File: src/rtl/ram_arb_pkg.sv
// ============================================================================
// ram_arb_pkg : shared types and helpers for the two-master RAM port arbiter
// Rev 1.0 - initial release
// ============================================================================
`default_nettype none

package ram_arb_pkg;

  typedef enum logic {
    MST_M0 = 1'b0,
    MST_M1 = 1'b1
  } mst_id_e;

  typedef struct packed {
    logic    valid;
    mst_id_e id;
    logic    is_read;
    logic    err;
  } rsp_tag_t;

  function automatic int unsigned ram_depth(input int unsigned word_bytes,
                                            input int unsigned size_kb);
    return (size_kb * 1024) / word_bytes;
  endfunction

endpackage

`default_nettype wire

File: src/rtl/ram_arb_picker.sv
// ============================================================================
// ram_arb_picker : one-hot grant from two requests (round-robin when
// RAM_ARB_ROUND_ROBIN_EN is defined, fixed m0 priority otherwise)
// Rev 1.0 - initial release
// ============================================================================
`default_nettype none

module ram_arb_picker
  import ram_arb_pkg::*;
(
  input  logic [1:0] req_i,
  input  mst_id_e    ptr_i,
  output logic [1:0] gnt_o
);

`ifdef RAM_ARB_ROUND_ROBIN_EN
  // ptr_i names the master that wins the next contention
  always_comb begin
    gnt_o = req_i;
    if (req_i == 2'b11) begin
      gnt_o = (ptr_i == MST_M0) ? 2'b01 : 2'b10;
    end
  end
`else
  logic unused_ptr;
  assign unused_ptr = ptr_i;

  always_comb begin
    gnt_o = {req_i[1] & ~req_i[0], req_i[0]};
  end
`endif

endmodule

`default_nettype wire

File: src/rtl/ram_port_arbiter.sv
// ============================================================================
// ram_port_arbiter : shares a single-port RAM between two masters and routes
// the one-cycle-late read response. Option macro: RAM_ARB_ROUND_ROBIN_EN
// Rev 1.0 - initial release
// ============================================================================
`default_nettype none

module ram_port_arbiter
  import ram_arb_pkg::*;
#(
  parameter int WORD_SIZE_BYTE = 4,
  parameter int SIZE_IN_KB     = 8,
  parameter int ADDR_W         = $clog2(SIZE_IN_KB * 1024 / WORD_SIZE_BYTE) + 1
) (
  input  logic                        clk_i,
  input  logic                        rst_i,

  input  logic                        m0_req_i,
  input  logic [WORD_SIZE_BYTE-1:0]   m0_we_i,
  input  logic [ADDR_W-1:0]           m0_addr_i,
  input  logic [8*WORD_SIZE_BYTE-1:0] m0_wdata_i,
  output logic                        m0_gnt_o,
  output logic                        m0_rvalid_o,
  output logic                        m0_err_o,
  output logic [8*WORD_SIZE_BYTE-1:0] m0_rdata_o,

  input  logic                        m1_req_i,
  input  logic [WORD_SIZE_BYTE-1:0]   m1_we_i,
  input  logic [ADDR_W-1:0]           m1_addr_i,
  input  logic [8*WORD_SIZE_BYTE-1:0] m1_wdata_i,
  output logic                        m1_gnt_o,
  output logic                        m1_rvalid_o,
  output logic                        m1_err_o,
  output logic [8*WORD_SIZE_BYTE-1:0] m1_rdata_o,

  output logic                        mem_en_o,
  output logic [WORD_SIZE_BYTE-1:0]   mem_we_o,
  output logic [ADDR_W-1:0]           mem_addr_o,
  output logic [8*WORD_SIZE_BYTE-1:0] mem_wdata_o,
  input  logic [8*WORD_SIZE_BYTE-1:0] mem_rdata_i
);

  localparam int unsigned    DEPTH   = ram_depth(WORD_SIZE_BYTE, SIZE_IN_KB);
  localparam logic [ADDR_W:0] DEPTH_W = (ADDR_W + 1)'(DEPTH);

  logic [1:0]                  req;
  logic [1:0]                  gnt;
  logic                        any_gnt;
  logic                        in_range;
  logic [WORD_SIZE_BYTE-1:0]   sel_we;
  logic [ADDR_W-1:0]           sel_addr;
  logic [8*WORD_SIZE_BYTE-1:0] sel_wdata;
  mst_id_e                     ptr;
  rsp_tag_t                    rsp_d, rsp_q;
  logic                        rsp_live;

  // reset blocks all grants combinationally
  assign req = {m1_req_i, m0_req_i} & {2{~rst_i}};

  ram_arb_picker u_picker (
    .req_i (req),
    .ptr_i (ptr),
    .gnt_o (gnt)
  );

`ifdef RAM_ARB_ROUND_ROBIN_EN
  mst_id_e ptr_d, ptr_q;

  always_comb begin
    ptr_d = ptr_q;
    if (gnt[0]) begin
      ptr_d = MST_M1;
    end else if (gnt[1]) begin
      ptr_d = MST_M0;
    end
  end

  always_ff @(posedge clk_i) begin
    if (rst_i) begin
      ptr_q <= MST_M0;
    end else begin
      ptr_q <= ptr_d;
    end
  end

  assign ptr = ptr_q;
`else
  assign ptr = MST_M0;
`endif

  assign any_gnt  = |gnt;
  assign m0_gnt_o = gnt[0];
  assign m1_gnt_o = gnt[1];

  always_comb begin
    sel_we    = m0_we_i;
    sel_addr  = m0_addr_i;
    sel_wdata = m0_wdata_i;
    if (gnt[1]) begin
      sel_we    = m1_we_i;
      sel_addr  = m1_addr_i;
      sel_wdata = m1_wdata_i;
    end
  end

  assign in_range    = ({1'b0, sel_addr} < DEPTH_W);
  assign mem_en_o    = any_gnt & in_range;
  assign mem_we_o    = mem_en_o ? sel_we : '0;
  assign mem_addr_o  = any_gnt ? sel_addr : '0;
  assign mem_wdata_o = any_gnt ? sel_wdata : '0;

  always_comb begin
    rsp_d = '0;
    if (any_gnt) begin
      rsp_d.valid   = 1'b1;
      rsp_d.id      = gnt[1] ? MST_M1 : MST_M0;
      rsp_d.is_read = ~|sel_we;
      rsp_d.err     = ~in_range;
    end
  end

  always_ff @(posedge clk_i) begin
    if (rst_i) begin
      rsp_q <= '0;
    end else begin
      rsp_q <= rsp_d;
    end
  end

  // a response loaded just before reset must not leak out while reset is high
  assign rsp_live    = rsp_q.valid & ~rst_i;
  assign m0_rvalid_o = rsp_live & (rsp_q.id == MST_M0) & rsp_q.is_read;
  assign m1_rvalid_o = rsp_live & (rsp_q.id == MST_M1) & rsp_q.is_read;
  assign m0_err_o    = rsp_live & (rsp_q.id == MST_M0) & rsp_q.err;
  assign m1_err_o    = rsp_live & (rsp_q.id == MST_M1) & rsp_q.err;
  assign m0_rdata_o  = (m0_rvalid_o & ~m0_err_o) ? mem_rdata_i : '0;
  assign m1_rdata_o  = (m1_rvalid_o & ~m1_err_o) ? mem_rdata_i : '0;

endmodule

`default_nettype wire

File: config.mk
export PLATFORM = ihp-sg13g2
export DESIGN_NAME = ram_port_arbiter
export DESIGN_NICKNAME = d
export VERILOG_FILES = /design/src/rtl/ram_arb_pkg.sv /design/src/rtl/ram_arb_picker.sv /design/src/rtl/ram_port_arbiter.sv
export SDC_FILE = /design/constraint.sdc
export NUM_CORES = 1
export LEC_CHECK = 0
export ABC_CLOCK_PERIOD_IN_PS = 2200
export BUFFER_PORTS_ARGS = -buffer_cell sg13g2_buf_2
export CELL_PAD_IN_SITES_DETAIL_PLACEMENT = 1
export CELL_PAD_IN_SITES_GLOBAL_PLACEMENT = 2
export CORE_MARGIN = 20
export CORE_UTILIZATION = 15
export DETAILED_ROUTE_END_ITERATION = 7
export MAX_ROUTING_LAYER = Metal4
export PLACE_DENSITY = 0.95
export SETUP_SLACK_MARGIN = 0.02
export SLEW_MARGIN = 10
export SYNTH_ARGS = -nofsm -noshare
export SYNTH_HDL_FRONTEND = slang
export SYNTH_HIERARCHICAL = 1
export SYNTH_SLANG_ARGS = --single-unit
File: constraint.sdc
create_clock -name clk_i -period 2.2 [get_ports clk_i]
set_input_delay 0.11 -clock clk_i [delete_from_list [all_inputs] [get_ports clk_i]]
set_output_delay 0.11 -clock clk_i [all_outputs]
set_load 0.01 [all_outputs]
# --- Word-level counts from Yosys, hierarchy flattened ---
# Index checks and enable logic that the tools add are counted.
classes:
  n_bitwise: 19
  n_lt_le_gt_ge: 1
  muxes: 10
  n_reduce_logical: 4
ops:
  columns: ["op", "n"]
  rows:
  - ["two-way mux 32 bit", 4]
  - ["two-way mux 12 bit", 2]
  - ["< comparator 12 bit (second input constant)", 1]
  - ["two-way mux 4 bit", 3]
  - ["AND 1 bit", 11]
  - ["inverter 1 bit", 7]
  - ["OR reduction 2 bit", 2]
  - ["OR reduction 4 bit", 1]
  - ["AND 2 bit", 1]
  - ["zero test 1 bit", 1]
  - ["two-way mux 1 bit", 1]
word_totals:
  out_inout_bits: 119
  elab_cells: 38
  input_bits: 132
  reg_bits: 4

# --- Longest topological paths before layout ---
# Gate-level depths: netlist (run 1).
depth:
  depth_word: 8
  depth_mapped: 8
  ltp_nobuf: 5

# --- Hierarchy ---
# Netlist (run 1), hierarchy kept.
by_module_without_submodules:
  columns: ["module", "area_each_um2", "n_inst", "seq_area_each_um2", "cells_per_inst"]
  rows:
  - ["ram_port_arbiter", 2580.2, 1, 196.0, 250]
  - ["ram_arb_picker", 20.0, 1, 0.0, 2]

# --- Worst setup path before layout (run 1) ---
# No wires, ideal clock.
synth_timing:
  kind: "input to output"
  startpoint: "input m0_req_i"
  endpoint: "output mem_addr_o[10]"
  arrival_time_ns: 0.809
  path_buffers: 3
  path_slack_ns: 1.281
  required_ns: 2.090
  stages: 7
  path_cell_list: "nor2b_1 buf_1 nor2b_1 buf_4 buf_8 a22oi_1 inv_1"
synth_between:
  elab_chain_len: 5
  elab_cells_between_ends: 6
  cone_classes: "2 x mux; 3 x bitwise; 1 x reduce/logical"
synth_lines:
  columns: ["element", "line_no", "source"]
  rows:
  - ["start: declaration", "ram_port_arbiter.sv:18", "input logic m0_req_i,"]
  - ["AND 2 bit (*)", "ram_port_arbiter.sv:58", "assign req = {m1_req_i, m0_req_i} & {2{~rst_i}};"]
  - ["net m0_gnt_o", "ram_port_arbiter.sv:22", "output logic m0_gnt_o,"]
  - ["inverter 1 bit", "ram_arb_picker.sv:29", "gnt_o = {req_i[1] & ~req_i[0], req_i[0]};"]
  - ["AND 1 bit", "ram_arb_picker.sv:29", null]
  - ["two-way mux 12 bit / OR reduction 2 bit (equally long branches)", "ram_port_arbiter.sv:99, ram_port_arbiter.sv:91", null]
  - ["two-way mux 12 bit (*)", "ram_port_arbiter.sv:109", "assign mem_addr_o = any_gnt ? sel_addr : '0;"]
  - ["end: declaration", "ram_port_arbiter.sv:38", "output logic [ADDR_W-1:0] mem_addr_o,"]
# Mark *: on every way through the listed nets, which the timed path passes. The rest lies on a longest branch.

# --- Worst setup path after layout (run 1) ---
layout_timing:
  startpoint: "input rst_i"
  endpoint: "output mem_wdata_o[12]"
layout_between:
  elab_chain_len: 6
  elab_cells_between_ends: 7
  cone_classes: "2 x mux; 4 x bitwise; 1 x reduce/logical"
layout_lines:
  columns: ["element", "line_no", "source"]
  rows:
  - ["start: declaration", "ram_port_arbiter.sv:16", "input logic rst_i,"]
  - ["inverter 1 bit (*)", "ram_port_arbiter.sv:58", null]
  - ["AND 2 bit (*)", "ram_port_arbiter.sv:58", null]
  - ["inverter 1 bit", "ram_arb_picker.sv:29", null]
  - ["AND 1 bit", "ram_arb_picker.sv:29", null]
  - ["two-way mux 32 bit / OR reduction 2 bit (equally long branches)", "ram_port_arbiter.sv:99, ram_port_arbiter.sv:91", null]
  - ["two-way mux 32 bit (*)", "ram_port_arbiter.sv:110", "assign mem_wdata_o = any_gnt ? sel_wdata : '0;"]
  - ["end: declaration", "ram_port_arbiter.sv:39", "output logic [8*WORD_SIZE_BYTE-1:0] mem_wdata_o,"]
# Every way passes the cells marked *; elsewhere a longest branch is shown, timed or not.

==> flow_metrics.tcl, run 1 <==
set metrics [dict create \
    p_comb_frac 0.590 \
    setup_slack_ps 689.5 \
    setup_viol 0 \
    cts-buffers-inserted 3 \
    cp.arrival_ps 1400 \
    holdPathStages 2 \
    p_switching_mw 0.1397 \
    finalHoldViolations 0 \
    fin_setup_tns_ps 0 \
    grt_pass1_wl_mm 21.30 \
    first_global_vias 2720 \
    yosysWarningCount 4 \
    syn_inst 251 \
    power.density_mw_per_mm2 87.53 \
    clock-sinks 4 \
    worst_slew_pin_slew_ps 338.2 \
    grt_overflow 0 \
    syn_avg_cell_area_um2 10.34 \
    synth_area_mm2 0.002595 \
    largest_register "rsp_q" \
    drt_pass1_iterations 4 \
    cp-end-kind "output port" \
    postCtsSetupRepairBufs 0 \
    dieArea_mm2 0.02942 \
    rows 34 \
    relSlewSlack 0.8651 \
    max_cap_viol_count 0 \
    path_clk_slew_ps 30 \
    die_x_um 171.5 \
    leakagePower_nw 721.5 \
    status "finished, final reports clean" \
    hold_buffers 0 \
    cp-start-kind "input pin" \
    grt_usage 0.09413 \
    routedWlPerCell_um 31.04 \
    crit_type "input pin to output port" \
    root_buffer "buf_4" \
    io_pins 251 \
    crit_chain "buf_2 > nor2b_1 > nor2b_2 > nor2b_1 > buf_1 > buf_1 > a22oi_1 > inv_1 > buf_2" \
    portBuffers 250 \
    drv_fanout 0 \
    min_from "rst_i" \
    clockBufferDepth 2 \
    required_ps 2090 \
    core_region_area_mm2 0.01684 \
    max_stage_delay_ps 220 \
    hpwlAfterDp_mm 14.67 \
    place.gp.congestion 0.8542 \
    drt_iter0_drc 50 \
    reg_top3 "rsp_q x4" \
    die_h_um 171.5 \
    ctsResizeCount 0 \
    drive_above_1_share 0.6101 \
    power_frac_seq 0.247 \
    route.vias.total 2477 \
    slew_viol_final 0 \
    rsz0062_at_grt "no" \
    viasPerCell 4.828 \
    crit_path_start "rst_i" \
    hold_path_class "input pin to register" \
    antenna_found_initial 0 \
    num-nets-final 647 \
    fin_crit_ps 1511 \
    dp_worst_setup_slack_ps 685.4 \
    clkPwrFrac 0.163 \
    sw_frac_of_total 0.3345 \
    totalWireLength_mm 15.93 \
    syn2layout_area_growth_pct 83.92 \
    ant_nets 0 \
    slowest_stage "buf_1" \
    clock.fmax_ghz 0.6620 \
    grt_max_degree 9 \
    crit_fanout 8 \
    intPower_mw 0.2773 \
    fin_crit_sh 0.6866 \
    vdd_drop_max_mv 2.309 \
    n_antenna_cell 0 \
    cts_tree "built" \
    drc 0 \
    n_tap_cell 0 \
    largest_register_ff_count 4 \
    htree_levels 1 \
    initial_utilization 0.1541 \
]
==> layout by cell type, fill, tap and decap left out <==
master and instances:
nand3_1 1, a22oi_1 46, and3_1 1, nor2_2 58, tiehi 4, dfrbpq_1 4
nand3b_1 1, nand2_1 1, buf_4 3, nor4_1 2, nor2b_2 2, nor2_1 15
buf_2 250, inv_1 48, nand2b_1 32, buf_1 30, nor2b_1 10, a21oi_1 5
==> area by class of cell <==
class	count	area [um^2]
timing repair buffer	280	2486
clock buffer	3	43.55
inverter	48	261.3
tie	4	29.03
fill	1432	12070
sequential	4	196.0
multi-input combinational	174	1756
==> worst paths after layout <==
path  slack [ps]         endpoint
max          690  mem_wdata_o[12]
min          120         rsp_q[2]
==> through the flow <==
| stage | power, mW | util | hold WS [ps] | instances | area [um^2] |
|---|---|---|---|---|---|
| 5_1_grt | 0.4442 | 0.2833 | 129.6 | 513 | 4772 |
| 3_5_place_dp | 0.3501 | 0.2808 | 287.8 | 510 | 4728 |
| 2_1_floorplan | 0.2122 | - | 162.8 | 254 | 2616 |
| 4_1_cts | 0.4195 | 0.2833 | 123.9 | 513 | 4772 |
| 3_3_place_gp | 0.3413 | 0.2808 | 280.5 | 510 | 4728 |
| 6_report | 0.4177 | 0.2833 | 120.2 | 513 | 4772 |
==> critical path: cells and delay by family <==
kind / cells / cell delay [ps]
buffers and inverters: 5 / 670
AND/OR/NAND/NOR: 3 / 520
AO/OA/AOI/OAI: 1 / 100
==> power groups by stage <==
stage / clock (mW) / sequential [mW] / combinational (mW)
after CTS: 0.0692 / 0.103 / 0.247
after detailed placement: 0 / 0.104 / 0.246
after floorplan: 0 / 0.103 / 0.109
after global placement: 0 / 0.104 / 0.238
after global routing: 0.0733 / 0.103 / 0.268
final: 0.0682 / 0.103 / 0.247
==> per-layer routing <==
metal | global-route usage | wire length [um] | vias up | share of wire
Metal5 | - | 0 | - | 0
Metal4 | 0.0009407 | 100 | 0 | 0.0063
Metal3 | 0.1344 | 9148 | 22 | 0.57
Metal2 | 0.1348 | 6676 | 1143 | 0.42
Metal1 | - | - | 1312 | -
(Power assumes the default switching activity.)
==> run 2, diff against run 1 <==
--- a/config.mk
+++ b/config.mk
@@ -5,15 +5,15 @@
 export SDC_FILE = /design/constraint.sdc
 export NUM_CORES = 1
 export LEC_CHECK = 0
-export ABC_CLOCK_PERIOD_IN_PS = 2200
+export ABC_CLOCK_PERIOD_IN_PS = 1450
 export BUFFER_PORTS_ARGS = -buffer_cell sg13g2_buf_2
 export CELL_PAD_IN_SITES_DETAIL_PLACEMENT = 1
 export CELL_PAD_IN_SITES_GLOBAL_PLACEMENT = 2
 export CORE_MARGIN = 20
-export CORE_UTILIZATION = 15
+export CORE_UTILIZATION = 13
 export DETAILED_ROUTE_END_ITERATION = 7
 export MAX_ROUTING_LAYER = Metal4
-export PLACE_DENSITY = 0.95
+export PLACE_DENSITY = 0.85
 export SETUP_SLACK_MARGIN = 0.02
 export SLEW_MARGIN = 10
 export SYNTH_ARGS = -nofsm -noshare
==> constraint.sdc (replaced) <==
create_clock -name clk_i -period 1.45 [get_ports clk_i]
set_input_delay 0.0725 -clock clk_i [delete_from_list [all_inputs] [get_ports clk_i]]
set_output_delay 0.0725 -clock clk_i [all_outputs]
set_load 0.01 [all_outputs]
==> flow_metrics.tcl, run 2 (same netlist as run 1, synthesis figures left out) <==
set metrics [dict create \
    status "finished, final reports clean" \
    portBuffers 250 \
    fin_crit_ps 1231 \
    finalHoldViolations 0 \
    rows 36 \
    grt_pass1_wl_mm 21.92 \
    postCtsSetupRepairBufs 0 \
    rsz0062_at_grt "no" \
    fin_setup_tns_ps 0 \
    cpMostUsedCell "buf_1" \
    grt_usage 0.08472 \
    first_global_vias 2740 \
    antenna_found_initial 0 \
    crit_fanout 8 \
    hold_path_class "input pin to register" \
    slowest_stage "buf_1" \
    cts-buffers-inserted 3 \
    final_common_cell "buf_2" \
    dpl.cell_count 518 \
    root_buffer "buf_8" \
    clock.fmax_ghz 0.8126 \
    grt_overflow 0 \
    route.metal3.wl_mm 8.584 \
    drt_iter0_drc 66 \
    cts_tree "built" \
    io_pins 251 \
    relSlewSlack 0.9003 \
    vdd_drop_max_mv 2.014 \
    instances_no_fill 521 \
    path_clk_slew_ps 20 \
    setup_viol 0 \
    clock-sinks 4 \
    required_ps 1380 \
    n_antenna_cell 0 \
    drive_above_1_share 0.6104 \
    reg_top3 "rsp_q x4" \
    route.vias.total 2419 \
    slew_viol_final 0 \
    routedWlPerCell_um 30.35 \
    dieArea_mm2 0.03286 \
    cp.arrival_ps 1160 \
    drt_pass1_iterations 4 \
    hpwlAfterDp_mm 14.54 \
    leakagePower_nw 860.5 \
    syn2layout_area_growth_pct 88.11 \
    htree_levels 1 \
    core_region_area_mm2 0.01914 \
    drv_fanout 0 \
    largest_register_ff_count 4 \
    worst_slew_pin_slew_ps 250.1 \
    drc 0 \
    crit_family "buffers and inverters" \
    num-nets-final 655 \
    wl_metal2_mm 7.116 \
    dp_worst_setup_slack_ps 195.8 \
    max_stage_delay_ps 200 \
    hold_buffers 0 \
    grt_max_degree 9 \
    crit_buf_inv 6 \
    largest_register "rsp_q" \
    clockBufferDepth 2 \
    crit_chain "buf_2 > nor2b_1 > buf_1 > nor2b_1 > buf_1 > buf_1 > a22oi_1 > inv_1 > buf_2" \
    ctsResizeCount 0 \
    cp-end-kind "output port" \
    place.gp.congestion 0.8451 \
    max_cap_viol_count 0 \
    final_cell_mix "buf_2, nor2_2, inv_1, a22oi_1, buf_1" \
    wl_metal4_um 108 \
    power.density_mw_per_mm2 148.2 \
    crit_type "input pin to output port" \
    cp-start-kind "input pin" \
    setup_slack_ps 219.4 \
    ant_nets 0 \
    totalWireLength_mm 15.81 \
    fin_crit_sh 0.8487 \
    die_x_um 181.3 \
    viasPerCell 4.643 \
    initial_utilization 0.1356 \
    die_h_um 181.3 \
    n_tap_cell 0 \
]
==> run 2: changes by cell type in the layout (fill, tap and decap cells not counted), sizes merged <==
cell / delta
buf: +8
==> run 2: report_power, final <==
| part | internal [mW] | switching (mW) | total (mW) |
|---|---|---|---|
| combinational | 0.196 | 0.181 | 0.377 |
| sequential | 0.155 | 0.00202 | 0.157 |
| clock | 0.151 | 0.0378 | 0.190 |
==> run 2: layout make-up <==
class                      count  area, um^2
tie                            4       29.03
inverter                      48       261.3
clock buffer                   3       70.76
fill                        1592       14260
timing repair buffer         288        2567
sequential                     4       196.0
multi-input combinational    174        1756
==> run 2: worst paths after layout <==
kind	start	to	slack [ps]	depth (start not counted)
max	rst_i	mem_wdata_o[7]	220	9
min	rst_i	rsp_q[2]	130	2
==> run 2: metrics by stage <==
| step | utilization | area (um^2) | power, mW | hold slack [ps] |
|---|---|---|---|---|
| after floorplan | - | 2616 | 0.3219 | 125.3 |
| after global placement | 0.2513 | 4810 | 0.5217 | 244.5 |
| after detailed placement | 0.2513 | 4810 | 0.5349 | 250.2 |
| after CTS | 0.2550 | 4881 | 0.7272 | 124.5 |
| after global routing | 0.2550 | 4881 | 0.7641 | 134.7 |
| final | 0.2550 | 4881 | 0.7234 | 126.1 |
==> run 2: per-layer routing <==
| layer | track usage | part of all wire | up-vias |
|---|---|---|---|
| Metal2 | 0.1300 | 0.45 | 1073 |
| Metal1 | - | - | 1326 |
| Metal5 | - | 0 | - |
| Metal3 | 0.1149 | 0.54 | 20 |
| Metal4 | 0 | 0.0068 | 0 |
==> run 3, diff against run 2 <==
--- a/config.mk
+++ b/config.mk
@@ -5,7 +5,7 @@
 export SDC_FILE = /design/constraint.sdc
 export NUM_CORES = 1
 export LEC_CHECK = 0
-export ABC_CLOCK_PERIOD_IN_PS = 1450
+export ABC_CLOCK_PERIOD_IN_PS = 1200
 export BUFFER_PORTS_ARGS = -buffer_cell sg13g2_buf_2
 export CELL_PAD_IN_SITES_DETAIL_PLACEMENT = 1
 export CELL_PAD_IN_SITES_GLOBAL_PLACEMENT = 2
==> constraint.sdc (replaced) <==
create_clock -name clk_i -period 1.2 [get_ports clk_i]
set_input_delay 0.06 -clock clk_i [delete_from_list [all_inputs] [get_ports clk_i]]
set_output_delay 0.06 -clock clk_i [all_outputs]
set_load 0.01 [all_outputs]
==> flow_metrics.tcl, run 3 (same netlist as run 1, synthesis figures left out) <==
set metrics [dict create \
    fin_setup_tns_ps 0 \
    worst_slew_pin_slew_ps 206.1 \
    drt_iter0_drc 82 \
    fin_total_pwr_mw 0.8857 \
    totalWireLength_mm 16.25 \
    fin_crit_ps 1047 \
    rsz0062_at_grt "no" \
    rows 36 \
    relSlewSlack 0.9178 \
    drt_pass1_iterations 4 \
    n_antenna_cell 0 \
    required_ps 1140 \
    slew_viol_final 0 \
    grt_overflow 0 \
    hpwlAfterDp_mm 14.88 \
    crit_path_start "rst_i" \
    largest_register_ff_count 4 \
    num-nets-final 655 \
    power.density_mw_per_mm2 179.5 \
    drv_fanout 0 \
    vdd_drop_max_mv 2.936 \
    max_cap_viol_count 0 \
    postCtsSetupRepairBufs 0 \
    first_global_vias 2721 \
    io_pins 251 \
    portBuffers 250 \
    final_common_cell "buf_2" \
    fin_crit_sh 0.8725 \
    setup_viol 0 \
    clockBufferDepth 2 \
    hold_buffers 0 \
    drive_above_1_share 0.6296 \
    clock-sinks 4 \
    initial_utilization 0.1356 \
    leakagePower_nw 861.2 \
    largest_register "rsp_q" \
    cts-buffers-inserted 3 \
    cp.arrival_ps 990 \
    core_region_area_mm2 0.01914 \
    route.vias.total 2488 \
    min_from "rst_i" \
    ant_nets 0 \
    cp-start-kind "input pin" \
    status "finished, final reports clean" \
    die_x_um 181.3 \
    path_clk_slew_ps 20 \
    viasPerCell 4.775 \
    final_cell_mix "buf_2, nor2_2, inv_1, a22oi_1, nand2b_1" \
    hold_path_class "input pin to register" \
    grt_usage 0.08649 \
    crit_type "input pin to output port" \
    cp-end-kind "output port" \
    antenna_found_initial 0 \
    ctsResizeCount 0 \
    reg_top3 "rsp_q x4" \
    routedWlPerCell_um 31.18 \
    die_h_um 181.3 \
    finalHoldViolations 0 \
    root_buffer "buf_8" \
    place.gp.congestion 0.8322 \
    cts_tree "built" \
    grt_max_degree 9 \
    htree_levels 1 \
    syn2layout_area_growth_pct 90.14 \
    clock.fmax_ghz 0.9551 \
    dieArea_mm2 0.03286 \
    grt_pass1_wl_mm 22.41 \
    n_tap_cell 0 \
    drc 0 \
    crit_fanout 8 \
]
[run 3: path summary, 6_finish.rpt]
path,slack (ps),to,depth (start not counted)
setup / recovery,150,mem_wdata_o[24],8
hold / removal,100,rsp_q[2],2
[run 3: stage by stage]
stage               cells  hold slack (ps)  setup WS, ps  utilization  instance area (um^2)
global route          521            118.7         49.35       0.2578                  4933
finish                521            102.7         153.0       0.2578                  4933
global placement      518            225.0         192.2       0.2541                  4863
floorplan             254            112.8         380.9            -                  2616
CTS                   521            104.8         141.5       0.2578                  4933
detailed placement    518            229.7         146.2       0.2541                  4863
[run 3: where the power goes]
part           switching, mW  total (mW)  internal [mW]
sequential           0.00309       0.190          0.187
clock                 0.0464       0.230          0.183
combinational          0.222       0.466          0.243
[run 3: layout make-up]
| cell class | count | area [um^2] |
|---|---|---|
| multi-input cells | 174 | 1756 |
| repair buffers | 288 | 2620 |
| fillers | 1580 | 14200 |
| flip-flops and latches | 4 | 196.0 |
| inverters | 48 | 261.3 |
| clock buffers | 3 | 70.76 |
| tie cells | 4 | 29.03 |
[run 3: routing by layer]
layer | vias up | wire length (um) | track usage
Metal2 | 1131 | 7341 | 0.1323
Metal1 | 1330 | - | -
Metal5 | - | 0 | -
Metal3 | 27 | 8781 | 0.1176
Metal4 | 0 | 122 | 0
[run 3: worst max-delay path, stage by stage]
cell and delay, ps:
buf_2 90, nor2b_1 130, nor2b_1 190, buf_8 120, buf_1 160, a22oi_1 100
inv_1 60, buf_2 90
